===== config.mk =====
export PLATFORM = ihp-sg13g2
export DESIGN_NAME = bin2bcd_seq
export DESIGN_NICKNAME = d
export VERILOG_FILES = /design/src/rtl/bin2bcd_seq.sv
export SDC_FILE = /design/constraint.sdc
export NUM_CORES = 1
export LEC_CHECK = 0
export CAP_MARGIN = 10
export CORE_UTILIZATION = 61
export DETAILED_ROUTE_END_ITERATION = 6
export DONT_BUFFER_PORTS = 1
export PLACE_DENSITY_LB_ADDON = 0.12
export SKIP_LAST_GASP = 1
export SLEW_MARGIN = 40
export SYNTH_ARGS = -nofsm -noshare
export SYNTH_HDL_FRONTEND = slang
export SYNTH_SLANG_ARGS = --single-unit

===== constraint.sdc =====
create_clock -name sysclk -period 1.1 [get_ports sysclk]
set_input_delay 0.165 -clock sysclk [delete_from_list [all_inputs] [get_ports sysclk]]
set_output_delay 0.165 -clock sysclk [all_outputs]
set_load 0.01 [all_outputs]

===== src/rtl/bin2bcd_seq.sv =====
// Sequential binary-to-BCD converter (shift-and-add-3), one bit per cycle.
// Optional registered leading-zero blanking output enabled by macro BIN2BCD_BLANK_EN.
module bin2bcd_seq #(
    parameter int N = 8,
    parameter int D = 3
) (
    input  logic           sysclk,
    input  logic           reset,
    input  logic           start,
    input  logic [N-1:0]   bin,
    output logic           ready,
    output logic           done,
`ifdef BIN2BCD_BLANK_EN
    output logic [D-1:0]   blank,
`endif
    output logic [4*D-1:0] bcd
);

    localparam int CW = $clog2(N + 1);

    typedef enum logic [1:0] {
        S_IDLE,
        S_SHIFT,
        S_DONE
    } state_t;

    state_t          state_q, state_d;
    logic [N-1:0]    sr_q, sr_d;
    logic [4*D-1:0]  work_q, work_d;
    logic [4*D-1:0]  bcd_q, bcd_d;
    logic [CW-1:0]   cnt_q, cnt_d;
    logic [4*D-1:0]  adj;
    logic [4*D-1:0]  shifted;

    // Add-3 adjust per digit, then shift in the next binary MSB
    always_comb begin
        adj = '0;
        for (int unsigned i = 0; i < D; i++) begin
            if (work_q[4*i +: 4] >= 4'd5) adj[4*i +: 4] = work_q[4*i +: 4] + 4'd3;
            else                          adj[4*i +: 4] = work_q[4*i +: 4];
        end
        shifted = {adj[4*D-2:0], sr_q[N-1]};
    end

    always_comb begin
        state_d = state_q;
        sr_d    = sr_q;
        work_d  = work_q;
        cnt_d   = cnt_q;
        bcd_d   = bcd_q;
        ready   = 1'b0;
        done    = 1'b0;
        case (state_q)
            S_IDLE: begin
                ready = 1'b1;
                if (start) begin
                    sr_d    = bin;
                    work_d  = '0;
                    cnt_d   = CW'(N);
                    state_d = S_SHIFT;
                end
            end
            S_SHIFT: begin
                work_d = shifted;
                sr_d   = sr_q << 1;
                cnt_d  = cnt_q - 1'b1;
                if (cnt_q == CW'(1)) begin
                    bcd_d   = shifted;
                    state_d = S_DONE;
                end
            end
            S_DONE: begin
                ready = 1'b1;
                done  = 1'b1;
                if (start) begin
                    sr_d    = bin;
                    work_d  = '0;
                    cnt_d   = CW'(N);
                    state_d = S_SHIFT;
                end else begin
                    state_d = S_IDLE;
                end
            end
            default: state_d = S_IDLE;
        endcase
    end

    always_ff @(posedge sysclk) begin
        if (reset) begin
            state_q <= S_IDLE;
            sr_q    <= '0;
            work_q  <= '0;
            bcd_q   <= '0;
            cnt_q   <= '0;
        end else begin
            state_q <= state_d;
            sr_q    <= sr_d;
            work_q  <= work_d;
            bcd_q   <= bcd_d;
            cnt_q   <= cnt_d;
        end
    end

    assign bcd = bcd_q;

`ifdef BIN2BCD_BLANK_EN
    logic [D-1:0] blank_q, blank_d;
    logic         zero_above;

    // Bit i set when digit i and every higher digit of the new result are zero
    always_comb begin
        blank_d    = blank_q;
        zero_above = 1'b1;
        if (state_q == S_SHIFT && cnt_q == CW'(1)) begin
            blank_d = '0;
            for (int unsigned i = D - 1; i > 0; i--) begin
                zero_above = zero_above & (shifted[4*i +: 4] == 4'd0);
                blank_d[i] = zero_above;
            end
        end
    end

    always_ff @(posedge sysclk) begin
        if (reset) blank_q <= '0;
        else       blank_q <= blank_d;
    end

    assign blank = blank_q;
`endif

endmodule


==> results of run 1 <==
## worst reg2reg max path, stage delays in order (launching register included)
cell,delay (ps)
sg13g2_dfrbpq_1,220
sg13g2_nor2b_2,180
sg13g2_and4_1,220
sg13g2_buf_4,140
sg13g2_nor2_1,40
sg13g2_nor3_1,100
## power by group through the flow
stage	logic (mW)	clock network [mW]	registers (mW)
floorplan	0.142	0	1.97
global route	0.219	0.680	1.96
detailed placement	0.172	0	1.98
global placement	0.167	0	1.98
finish	0.195	0.604	1.96
CTS	0.176	0.618	1.96
## placed cells by master (no fill, tap or decap), types with 3 or more instances in the layout
| cell | instances |
|---|---|
| sg13g2_a21oi_1 | 15 |
| sg13g2_a221oi_1 | 7 |
| sg13g2_a22oi_1 | 8 |
| sg13g2_and2_1 | 7 |
| sg13g2_buf_1 | 8 |
| sg13g2_buf_2 | 6 |
| sg13g2_buf_4 | 10 |
| sg13g2_dfrbpq_1 | 38 |
| sg13g2_dlygate4sd3_1 | 3 |
| sg13g2_inv_1 | 10 |
| sg13g2_mux2_1 | 3 |
| sg13g2_nand2_1 | 17 |
| sg13g2_nand2b_1 | 5 |
| sg13g2_nand3_1 | 6 |
| sg13g2_nor2_1 | 32 |
| sg13g2_nor2b_1 | 3 |
| sg13g2_nor3_1 | 13 |
| sg13g2_o21ai_1 | 17 |
| sg13g2_or2_1 | 3 |
| sg13g2_tiehi | 38 |
## final cells by class
| type | instances | area, sq um |
|---|---|---|
| tie | 38 | 276 |
| clock inverter | 2 | 10.9 |
| multi-input combinational | 152 | 1430 |
| sequential | 38 | 1860 |
| fill | 233 | 1450 |
| inverter | 8 | 43.5 |
| timing repair buffer | 18 | 176 |
| clock buffer | 9 | 131 |
## repair_timing
item | CTS | global route
setup endpoints to repair | 0 | 17
hold endpoints to repair | 5 | 13
hold buffers | 1 | 2
setup buffers | 0 | 1
resized for setup | 0 | 5
## through the flow
stage / cell area (sq um) / util [%]
floorplan: 3720 / -
global placement: 3720 / 69.1
detailed placement: 3720 / 69.1
CTS: 3880 / 72.1
global route: 3930 / 73.1
finish: 3930 / 73.1
## path summary, 6_finish.rpt
| path | depth (start not counted) | slack [ps] | start | to |
|---|---|---|---|---|
| hold reg to reg | 2 | 310 | cnt_q[2] | cnt_q[2] |
| hold / removal | 2 | 70 | bin[2] | sr_q[2] |
| setup / recovery | 5 | 60 | state_q[0] | bcd[3] |
| setup reg to reg | 5 | 60 | state_q[0] | bcd[3] |
## logic make-up after synthesis
kind of cell / share of synthesized area, %
AOI/OAI and AO/OA: 14.2
xor gates and xnor gates: 0.841
buffers and inverters: 4.47
DFF: 53.9
muxes: 1.58
other: 0.210
and+or+nand+nor: 24.7
## per-layer routing
metal	vias up	routed length, um	track usage (%)
Metal5	-	0	0
Metal4	0	265	0.238
Metal3	59	2660	11.1
Metal2	685	3140	19.0
Metal1	826	-	-
## flip-flops by register name, indices dropped and copies added, names as in the netlist
| signal | count |
|---|---|
| sr_q | 8 |
| state_q | 2 |
| work_q | 12 |
| cnt_q | 4 |
| bcd | 12 |
==> impl.org, run 1 <==
** Run
- Max-cap violations in this run came to 0.

** Placement
- Count of input and output buffers :: 0
- Placed cell count :: 250
- Detailed placement HPWL :: ~4.4 mm
- Post-place setup slack :: 21.6 ps
- Last weighted congestion value of the routability-driven placer :: between 0.4 and 0.5

** Power and ir drop
- Leakage :: 111 nW
- Net switching is 16.3% of the power.
- For this design the ratio of total power to cell area is around 700 nW/um^2.
- Power share of the combinational group :: 7.1%
- Proportion of power drawn by the clock network :: between 20 and 25%
- Cell internal power was estimated by the tool at 2.31 mW.
- For this design the total switching power over the nets is 450 uW.
- Worst ir drop on vdd :: 6290 uV
- Post-layout power :: approximately 2.8 mW
- Seq pwr share :: 71.1%

** Die
- During I/O placement, the number of pins put on the boundary was 25.
- Once the floorplan was initialized, standard cells occupied 64.2% of the core.
- For this floorplan the total number of well-tap instances is 0.
- Floorplan die width :: roughly 110 um
- The die is 110 um tall.
- The core region is 5380 sq um.
- Site row count :: 19
- Die Outline Area :: 12,100 sq um

** Yosys
- Count of synthesis-stage warnings from yosys :: 1
- After synthesis, the largest area contributor takes up a little over half of total cell area.
- Leading post-synthesis cells by cell area :: sg13g2_dfrbpq_1 54%, sg13g2_nor2_1 6.7%, sg13g2_o21ai_1 4.5%
- Most common cell in the synthesized netlist :: sg13g2_dfrbpq_1
- After synthesis, the netlist uses 32 different library cells.
- Top FF cell, synth :: sg13g2_dfrbpq_1
- After synthesis the netlist holds a flip-flop and latch count of 38.
- Post-synthesis cell type with the largest combined area :: sg13g2_dfrbpq_1
- The average instance in the mapped netlist occupies 16.5 sq um.
- Number of instances in the synthesized netlist :: between 200 and 250
- The synthesized netlist occupies a cell area of 3450 sq um.
- Top cells by count, synth :: 38 x sg13g2_dfrbpq_1, 32 x sg13g2_nor2_1, 18 x sg13g2_nand2_1
- Sequential cells were found to cover 53.9% of the synthesized design area.

** Timing
- Minimum clock period :: between 1000 and 1500 ps
- Unrepaired setup endpoints after global routing :: false
- Setup violations remaining at the end of the flow were counted as 0.
- Pins over their fanout limit :: 1
- The worst pin sits at a relative slew slack of 87.8%.
- Across all hold checks on the routed design, the worst slack comes to 67.1 ps.
- Ratio of final minimum period to clock period :: around 94%
- Setup TNS :: 0 ps
- Post-layout worst setup margin :: 64.8 ps
- The count of pins over their slew limit is 0.
- The hold violation total from the final report came to 0.
- The clock arrives with 4.28 ps of skew.
- Measured slew at the worst slew-check pin :: 305 ps
- Achievable frequency :: 0.966 GHz

** Detailed routing
- Remaining antenna violation count after routing :: 0
- Number of search-and-repair iterations in the first detailed-routing pass :: 4
- Detailed router's first-iteration violation count :: 152
- Using the TritonRoute via totals, the vias-per-cell ratio works out to 5.92.
- Via count :: 1,570
- Detailed Route WL :: just over 6 mm
- Mean routed wirelength per cell :: 22.9 um
- After detailed routing, the number of remaining DRC violations is 0.

** Worst setup path
- Buf+Inv Stages, Crit Path :: 1
- Data required time at the worst endpoint :: around 1200 ps
- Type of the setup path with the least slack :: flip-flop to flip-flop
- The slowest stage of the critical path belongs to the cell sg13g2_dfrbpq_1.
- CP max stage delay :: between 200 and 250 ps
- Data arrival time at the worst-slack endpoint :: 1120 ps
- The critical path goes through nor2b_2 -> and4_1 -> buf_4 -> nor2_1 -> nor3_1.
- Crit-path max FO :: 8
- Crit path max-delay family :: simple AND/OR/NAND/NOR gates
- The worst setup path is launched from a flip-flop.
- Worst setup EP type :: flip-flop

** Finish
- # nets final :: 276
- Layout cell share with drive strength beyond 1 :: 8.30%
- Number of inserted diodes :: 0
- Non-filler instance count after layout :: 265
- Area added between synthesis and finish :: 13.9%

** GRT
- Pin count of the biggest net entering global routing :: 24
- Global Route Usage Sum :: 7.33%
- Total global routing overflow :: 0
- The via count of the first global-routing pass came to 1,600.
- Wire length of the first global-routing pass :: 9.78 mm
- Number of antenna violations at the first check in global routing :: 0

** Worst hold path
- Classification of the worst-slack hold path :: input pin to flip-flop

** Clock tree
- Clk sinks :: 38
- Counting along the longest clock path gives a buffer depth of 2.
- Skew-Pair Late Insertion Delay :: about 220 ps
- Cts bufs inserted :: 9
- Clock input transition at the sequential cells of the worst setup and hold paths :: 40 ps
- The tree is rooted in a sg13g2_buf_4.
- In this run the number of H-tree levels came out at 3.
- TritonCTS built the clock tree.

** Outcome
- Violated checks :: fanout limit
- The run finished, with violations left.
Power figures use the tool's default switching activity.
==> inputs of run 2 (changes only) <==
--- a/config.mk
+++ b/config.mk
@@ -9,6 +9,7 @@
 export CORE_UTILIZATION = 61
 export DETAILED_ROUTE_END_ITERATION = 6
 export DONT_BUFFER_PORTS = 1
+export MAX_ROUTING_LAYER = Metal4
 export PLACE_DENSITY_LB_ADDON = 0.12
 export SKIP_LAST_GASP = 1
 export SLEW_MARGIN = 40
==> run 2 against run 1 <==
Compared with the run above: the flow still finishes with violations (fanout limit); flip-flop and latch count did not move; sequential share of layout area did not move; first-iteration DRC count fell by 19%; register-to-register slack barely moved; sequential power barely moved; clock power fell by 0.7%; clock skew barely moved; critical path depth rose by 1; global-route usage rose by 2.9 points; core utilization did not move; setup slack improved by 3.3 ps; combinational power barely moved; critical endpoint is now bcd[0]; highest routed layer unchanged.
==> impl.org, run 2 (same netlist as run 1, synthesis figures left out) <==
** Timing
- The hold violation total from the final report was 0 (unchanged).
- The transition time of the tightest slew-check pin came to 267 ps (-38.2 ps).
- The clock tree skew after final layout came to 4.76 ps (+0.473 ps).
- Count of pins over their slew limit :: 0 (unchanged)
- Setup violators final :: 0 (unchanged)
- Setup TNS :: 0 ps (unchanged)
- Achievable frequency :: 0.969 GHz (+0.32%)
- The worst slew margin relative to its limit was 89.3% (+1.5 points).
- Setup repair after global routing left no endpoint under its margin.
- Ratio of final minimum period to clock period :: 93.8% (-0.30 points)
- The number of max-fanout violations in the final report came to 1 (unchanged).
- The final critical path time including I/O delays and setup came to 1030 ps (-3.35 ps).

** Detailed routing
- Via count :: 1,580 (+0.64%)
- Routed Metal4 length :: 310 um (+17%)
- Remaining antenna violation count after routing :: 0 (unchanged)
- The number of DRC violations after detailed-routing iteration 0 was 123 (-19%).
- The total length of routed Metal3 wires was 2.68 mm (+0.83%).
- Mean routed wirelength per cell :: 22.9 um (about the same)
- The wire length on Metal2 is 3.08 mm (-2.1%).
- Number of search-and-repair iterations in the first detailed-routing pass :: 4 (unchanged)
- Count of unresolved DRC violations after routing :: 0 (unchanged)
- Via density per instance :: 5.96 (+0.64%)
- Detailed Route WL :: 6.07 mm (about the same)

** Worst setup path
- CP max stage delay :: 220 ps (about the same)
- Type of the setup path with the least slack :: flip-flop to flip-flop
- Slowest CP cell :: sg13g2_dfrbpq_1
- Cell count of the worst reg-to-reg path :: 6 (+1)
- Startpoint of the lowest-slack register-to-register path :: state_q[0]
- Broken down by cell family, the worst path's largest delay share belongs to simple AND/OR/NAND/NOR gates.
- Buf+Inv Stages, Crit Path :: 2 (+1)
- Data required time at the worst endpoint :: 1190 ps (about the same)
- The critical path goes through nor2b_2 -> nand4_1 -> buf_2 -> buf_1 -> nand2_1 -> a21oi_1.
- STA classifies the critical path startpoint as a flip-flop.
- The minimum setup slack among reg-to-reg paths was 70 ps (about the same).
- Data arrival time at the worst-slack endpoint :: 1120 ps (about the same)
- The largest fanout on the critical path is 7 (-1).
- Worst setup EP type :: flip-flop
- Endpoint of the worst register-to-register path :: bcd[0]

** GRT
- Wire length of the first global-routing pass :: 9.84 mm (+0.59%)
- Number of antenna violations at the first check in global routing :: 0 (unchanged)
- Pin count of the biggest net entering global routing :: 24 (unchanged)
- The residual overflow from global routing came to 0 (unchanged).
- Global Route Usage Sum :: 10.3% (+2.9 points)
- The via count of the first global-routing pass is 1,609 (+0.56%).

** Die
- The width of the chip was 110 um (unchanged).
- The row count is 19 (unchanged).
- Die height :: 110 um (unchanged)
- The number of I/O pins came to 25 (unchanged).
- Well tap count :: 0 (unchanged)
- The area of the core region came to 5380 sq um (unchanged).
- The total die area is 12,100 sq um (unchanged).
- The starting density of the core came to 64.2% (unchanged).

** Placement
- Detailed placement HPWL :: 4.41 mm (unchanged)
- The placed cell count is 250 (unchanged).
- Last weighted congestion value of the routability-driven placer :: 0.606 (+24%)
- Count of input and output buffers :: 0 (unchanged)

** Clock tree
- The clock latency on the worst-skew pair was 220 ps (about the same).
- The clock sink total came to 38 (unchanged).
- The number of buffers created by CTS was 9 (unchanged).
- Clock tree from TritonCTS :: done
- The deepest level of the CTS H-tree came to 3 (unchanged).
- The clock-pin slew of the registers on the worst-case setup and hold paths is 40 ps (about the same).
- Clock tree synthesis selected as its root buffer the cell sg13g2_buf_4.
- The maximum root-to-sink buffer count came to 2 (unchanged).

** Finish
- Non-filler instance count after layout :: 265 (unchanged)
- The number of nets in the layout came to 276 (unchanged).
- Number of inserted diodes :: 0 (unchanged)
- Most frequent cells in the layout :: 38 x sg13g2_dfrbpq_1, 38 x sg13g2_tiehi, 32 x sg13g2_nor2_1, 17 x sg13g2_o21ai_1, 17 x sg13g2_nand2_1
- The layout overhead on the synthesized area came to 13.9% (unchanged).
- Layout cell share with drive strength beyond 1 :: 8.30% (unchanged)

** Power and ir drop
- Leakage :: 112 nW (+0.36%)
- The areal power density over the cells was 701 nW/um^2 (-0.12%).
- The total net switching power is 446 uW (-0.78%).
- Seq pwr share :: 71.2% (about the same)
- Power share of the combinational group :: 7.1% (about the same)
- The fraction of power spent switching nets is 16.2% (-0.11 points).
- Worst ir drop on vdd :: 6310 uV (+0.34%)
- Internal power :: 2.31 mW (about the same)
- The portion of total power attributed to the clock network is 21.8% (about the same).

** Worst hold path
- The startpoint identified for the worst hold timing path is bin[5].
- The path with the worst hold slack has its endpoint at sr_q[5].
- Instance count along the most critical hold path :: 2 (unchanged)
- Classification of the worst-slack hold path :: input pin to flip-flop

** Run
- The max capacitance violation total was 0 (unchanged).

** Outcome
- The final reports fail on fanout limit.
- Status :: finished, violations left
[run 2: worst max path at each step]
stage / from / end / slack [ps] / cells after the start
after floorplan: state_q[0] / bcd[11] / 180 / 6
after CTS: state_q[0] / sr_q[4] / 6 / 5
after global routing: state_q[0] / bcd[3] / 4 / 5
after detailed placement: state_q[0] / sr_q[4] / 20 / 5
final: state_q[0] / bcd[0] / 70 / 6
after global placement: state_q[0] / sr_q[3] / 90 / 5
[run 2: routing by layer]
metal / track usage (%) / vias to the layer above / share of wire, %
Metal4: 0.238 / 0 / 5.1
Metal5: - / - / 0
Metal1: - / 826 / -
Metal3: 11.0 / 56 / 44
Metal2: 19.2 / 698 / 51
[run 2: area by class of cell]
| cell class | count | area, sq um |
|---|---|---|
| Clock buffer | 9 | 131 |
| Clock inverter | 2 | 10.9 |
| Fill cell | 231 | 1450 |
| Inverter | 8 | 43.5 |
| Multi-Input combinational cell | 152 | 1430 |
| Sequential cell | 38 | 1860 |
| Tie cell | 38 | 276 |
| Timing Repair Buffer | 18 | 176 |
[run 2: repair_timing]
action,in CTS,in global routing
setup endpoints to repair,0,17
hold buffers,1,2
resized for setup,0,5
endpoints found under the hold margin,5,12
setup buffers,0,1
[run 2: power by group through the flow]
stage	Combinational (mW)	Clock, mW	Sequential, mW
after floorplan	0.142	0	1.97
after global placement	0.167	0	1.98
after detailed placement	0.172	0	1.98
final	0.195	0.600	1.96
after global routing	0.219	0.680	1.96
after CTS	0.176	0.618	1.96
[run 2: stage by stage]
stage | power [mW] | worst slack (ps) | hold slack [ps] | instance area, sq um | util [%]
6_report | 2.76 | 68.1 | 70.3 | 3930 | 73.1
5_1_grt | 2.86 | 3.60 | 52.6 | 3930 | 73.1
4_1_cts | 2.76 | 6.08 | 1.43 | 3880 | 72.1
3_5_place_dp | 2.15 | 21.6 | 236 | 3720 | 69.1
3_3_place_gp | 2.15 | 94.8 | 229 | 3720 | 69.1
2_1_floorplan | 2.12 | 185 | 278 | 3720 | -
==> inputs of run 3 (changes only) <==
--- a/config.mk
+++ b/config.mk
@@ -6,11 +6,13 @@
 export NUM_CORES = 1
 export LEC_CHECK = 0
 export CAP_MARGIN = 10
+export CORE_MARGIN = 17
 export CORE_UTILIZATION = 61
 export DETAILED_ROUTE_END_ITERATION = 6
 export DONT_BUFFER_PORTS = 1
 export MAX_ROUTING_LAYER = Metal4
 export PLACE_DENSITY_LB_ADDON = 0.12
+export RECOVER_POWER = 25
 export SKIP_LAST_GASP = 1
 export SLEW_MARGIN = 40
 export SYNTH_ARGS = -nofsm -noshare
==> run 3 against run 2 <==
Compared with the run above: register-to-register slack gained 30 ps; fmax grew 2.9%; setup slack gained 29 ps; sequential power is essentially flat; combinational power grew 4%; die area shrank 1.8%; the run now ends clean; highest routed layer unchanged; critical endpoint is now bcd[2]; clock skew grew 1.4 ps; power grew 0.73%; routed wire length grew 2.8%.
==> impl.org, run 3 (same netlist as run 1, synthesis figures left out) <==
** Outcome
- The flow ran to the end, and the final reports show no timing, DRC or antenna violations.

** Placement
- Detailed placement HPWL :: 4.43 mm (+0.54%)
- Post-place setup slack :: 40.1 ps (+18.5 ps)
- The count of port buffers added during placement was 0 (unchanged).
- The placer's final routability congestion estimate is 0.618 (+1.9%).

** Detailed routing
- The detail-routed net length per standard cell came to 23.4 um (+2.1%).
- Via count :: 1,651 (+4.5%)
- The total length of routed Metal3 wires was 2.68 mm (-0.11%).
- The routed length on Metal4 was 229 um (-26%).
- Remaining antenna violation count after routing :: 0 (unchanged)
- Count of unresolved DRC violations after routing :: 0 (unchanged)
- Number of search-and-repair iterations in the first detailed-routing pass :: 4 (unchanged)
- Detailed router's first-iteration violation count :: 110 (-11%)
- The average via count per standard cell is 6.18 (+3.7%).
- The total length of routed wires came to 6.24 mm (+2.8%).
- Metal2 wire length :: 3.33 mm (+8.3%)

** Timing
- The maximum clock frequency was 0.997 GHz (+2.9%).
- The clock tree skew after final layout was 6.19 ps (+1.43 ps).
- Post-layout worst setup margin :: 97.2 ps (+29.0 ps)
- Count of pins over their slew limit :: 0 (unchanged)
- The ratio of final minimum period to clock period came to 91.2% (-2.6 points).
- Minimum clock period :: 1000 ps (-29.0 ps)
- The hold violation total from the final report came to 0 (unchanged).
- Pins over their fanout limit :: 0 (-1)
- The final total negative setup slack came to 0 ps (unchanged).
- The total setup violations reported at the end of the flow is 0 (unchanged).
- The transition time of the tightest slew-check pin came to 263 ps (-4.01 ps).
- Setup repair after global routing left no endpoint under its margin.
- The worst slew margin relative to its limit is 89.5% (+0.16 points).

** Worst setup path
- The required time of the critical path is 1200 ps (about the same).
- The largest individual stage delay along the critical path comes from the cell sg13g2_and4_2.
- Data arrival time at the worst-slack endpoint :: 1100 ps (-20 ps)
- The worst setup path is launched from a flip-flop.
- Ordered list of cells on the worst path :: nor2b_2 -> and4_2 -> buf_8 -> o21ai_1 -> a21oi_1
- Type of the setup path with the least slack :: flip-flop to flip-flop
- The worst setup path is captured at a flip-flop.
- The delay contributed by the slowest stage of the critical path was 270 ps (+50 ps).
- Minimum setup slack among reg-to-reg paths :: 100 ps (+30 ps)
- Crit-path max FO :: 8 (+1)

** Clock tree
- Clock input transition at the sequential cells of the worst setup and hold paths :: 40 ps (about the same)
- Skew-Pair Late Insertion Delay :: 220 ps (about the same)
- The number of buffers created by CTS is 9 (unchanged).
- H-Tree Level Count :: 3 (unchanged)
- The maximum root-to-sink buffer count is 2 (unchanged).
- Clock tree from TritonCTS :: done
- The clock sink total came to 38 (unchanged).
- Cell at the root of the clock tree :: sg13g2_buf_4

** GRT
- The global routing usage summed across all routing layers came to 10.3% (about the same).
- Wire length of the first global-routing pass :: 9.86 mm (+0.14%)
- The residual overflow from global routing was 0 (unchanged).
- Number of antenna violations at the first check in global routing :: 0 (unchanged)
- Number of global-route vias before repair :: 1,617 (+0.50%)
- Pin count of the biggest net entering global routing :: 26 (+8.3%)

** Finish
- In the layout the commonest cells are 38 x sg13g2_dfrbpq_1, 38 x sg13g2_tiehi, 32 x sg13g2_nor2_1, 18 x sg13g2_nand2_1, 17 x sg13g2_o21ai_1.
- The antenna diode instance count was 0 (unchanged).
- The layout filler cell count is 236 (+2.2%).
- # nets final :: 278 (+0.72%)
- The share of layout cells above drive strength 1 came to 7.87% (-0.44 points).
- Area added between synthesis and finish :: 15.3%

** Die
- The floorplan die height came to 109 um (-0.91%).
- The number of tapcells was 0 (unchanged).
- The row count was 19 (unchanged).
- The number of I/O pins was 25 (unchanged).
- The area of the core region was 5380 sq um (unchanged).
- Floorplan die width :: 109 um (-0.91%)
- The total die area came to 11,900 sq um (-1.8%).
- The starting density of the core is 64.2% (unchanged).

** Power and ir drop
- The peak supply drop is 11,000 uV (+74%).
- Leakage :: 107 nW (-3.9%)
- The areal power density over the cells was 698 nW/um^2 (-0.51%).

** Worst hold path
- Classification of the worst-slack hold path :: input pin to flip-flop

** Run
- Total of max-cap violations :: 0 (unchanged)
==> run 3: cell count changes in the layout (fill, tap and decap cells not counted) <==
cell,before,now
sg13g2_nand2_2,2,1
sg13g2_dlygate4sd3_1,3,4
sg13g2_buf_2,6,3
sg13g2_and4_2,0,1
sg13g2_nand2_1,17,18
sg13g2_buf_8,0,2
sg13g2_and4_1,1,0
sg13g2_buf_1,8,10
==> run 3: report_power, final <==
group          total (mW)  switching (mW)  internal (mW)
combinational       0.203           0.126         0.0767
sequential           1.96          0.0254           1.93
clock               0.614           0.309          0.305
==> run 3: timing repair <==
item,in CTS,in global routing
setup buffers,0,1
gates resized for setup,0,3
hold buffers,1,3
endpoints found under the hold margin,3,8
endpoints found under the setup margin,0,17
==> run 3: routing by layer <==
| metal | vias to the layer above | global-route usage [%] | share of wire (%) |
|---|---|---|---|
| Metal1 | 830 | - | - |
| Metal4 | 0 | 0.0402 | 3.7 |
| Metal3 | 54 | 10.6 | 43 |
| Metal5 | - | - | 0 |
| Metal2 | 767 | 20.1 | 53 |
==> run 3: layout make-up <==
type | count | area (sq um) | share of cell area, %
Sequential cell | 38 | 1860 | 46.8
Inverter | 8 | 43.5 | 1.09
Multi-Input combinational cell | 152 | 1430 | 35.9
Clock inverter | 2 | 10.9 | 0.274
Tie cell | 38 | 276 | 6.93
Clock buffer | 9 | 131 | 3.28
Timing Repair Buffer | 20 | 227 | 5.70
==> run 3: critical path: cells and delay by family (launching register included) <==
| kind | cells | cell delay (ps) |
|---|---|---|
| compound gates | 2 | 130 |
| buf+inv | 1 | 110 |
| flops | 1 | 220 |
| simple gates | 2 | 420 |
==> run 3: worst paths after layout <==
path	start	to	depth (start not counted)
worst max-delay path	state_q[0]	bcd[2]	5
worst min-delay path	bin[5]	sr_q[5]	2
worst max register to register	state_q[0]	bcd[2]	5
worst min register to register	sr_q[5]	sr_q[6]	2
==> run 3: stage by stage <==
stage                     hold slack (ps)  cell area [sq um]  cells  total power [mW]  utilization, %
after floorplan                       278               3720    246              2.12               -
after global placement                229               3760    251              2.15            69.9
after detailed placement              233               3760    251              2.16            69.9
after CTS                            2.69               3920    263              2.76            72.8
after global routing                 56.3               3980    267              2.87            74.0
final                                64.6               3980    267              2.78            74.0
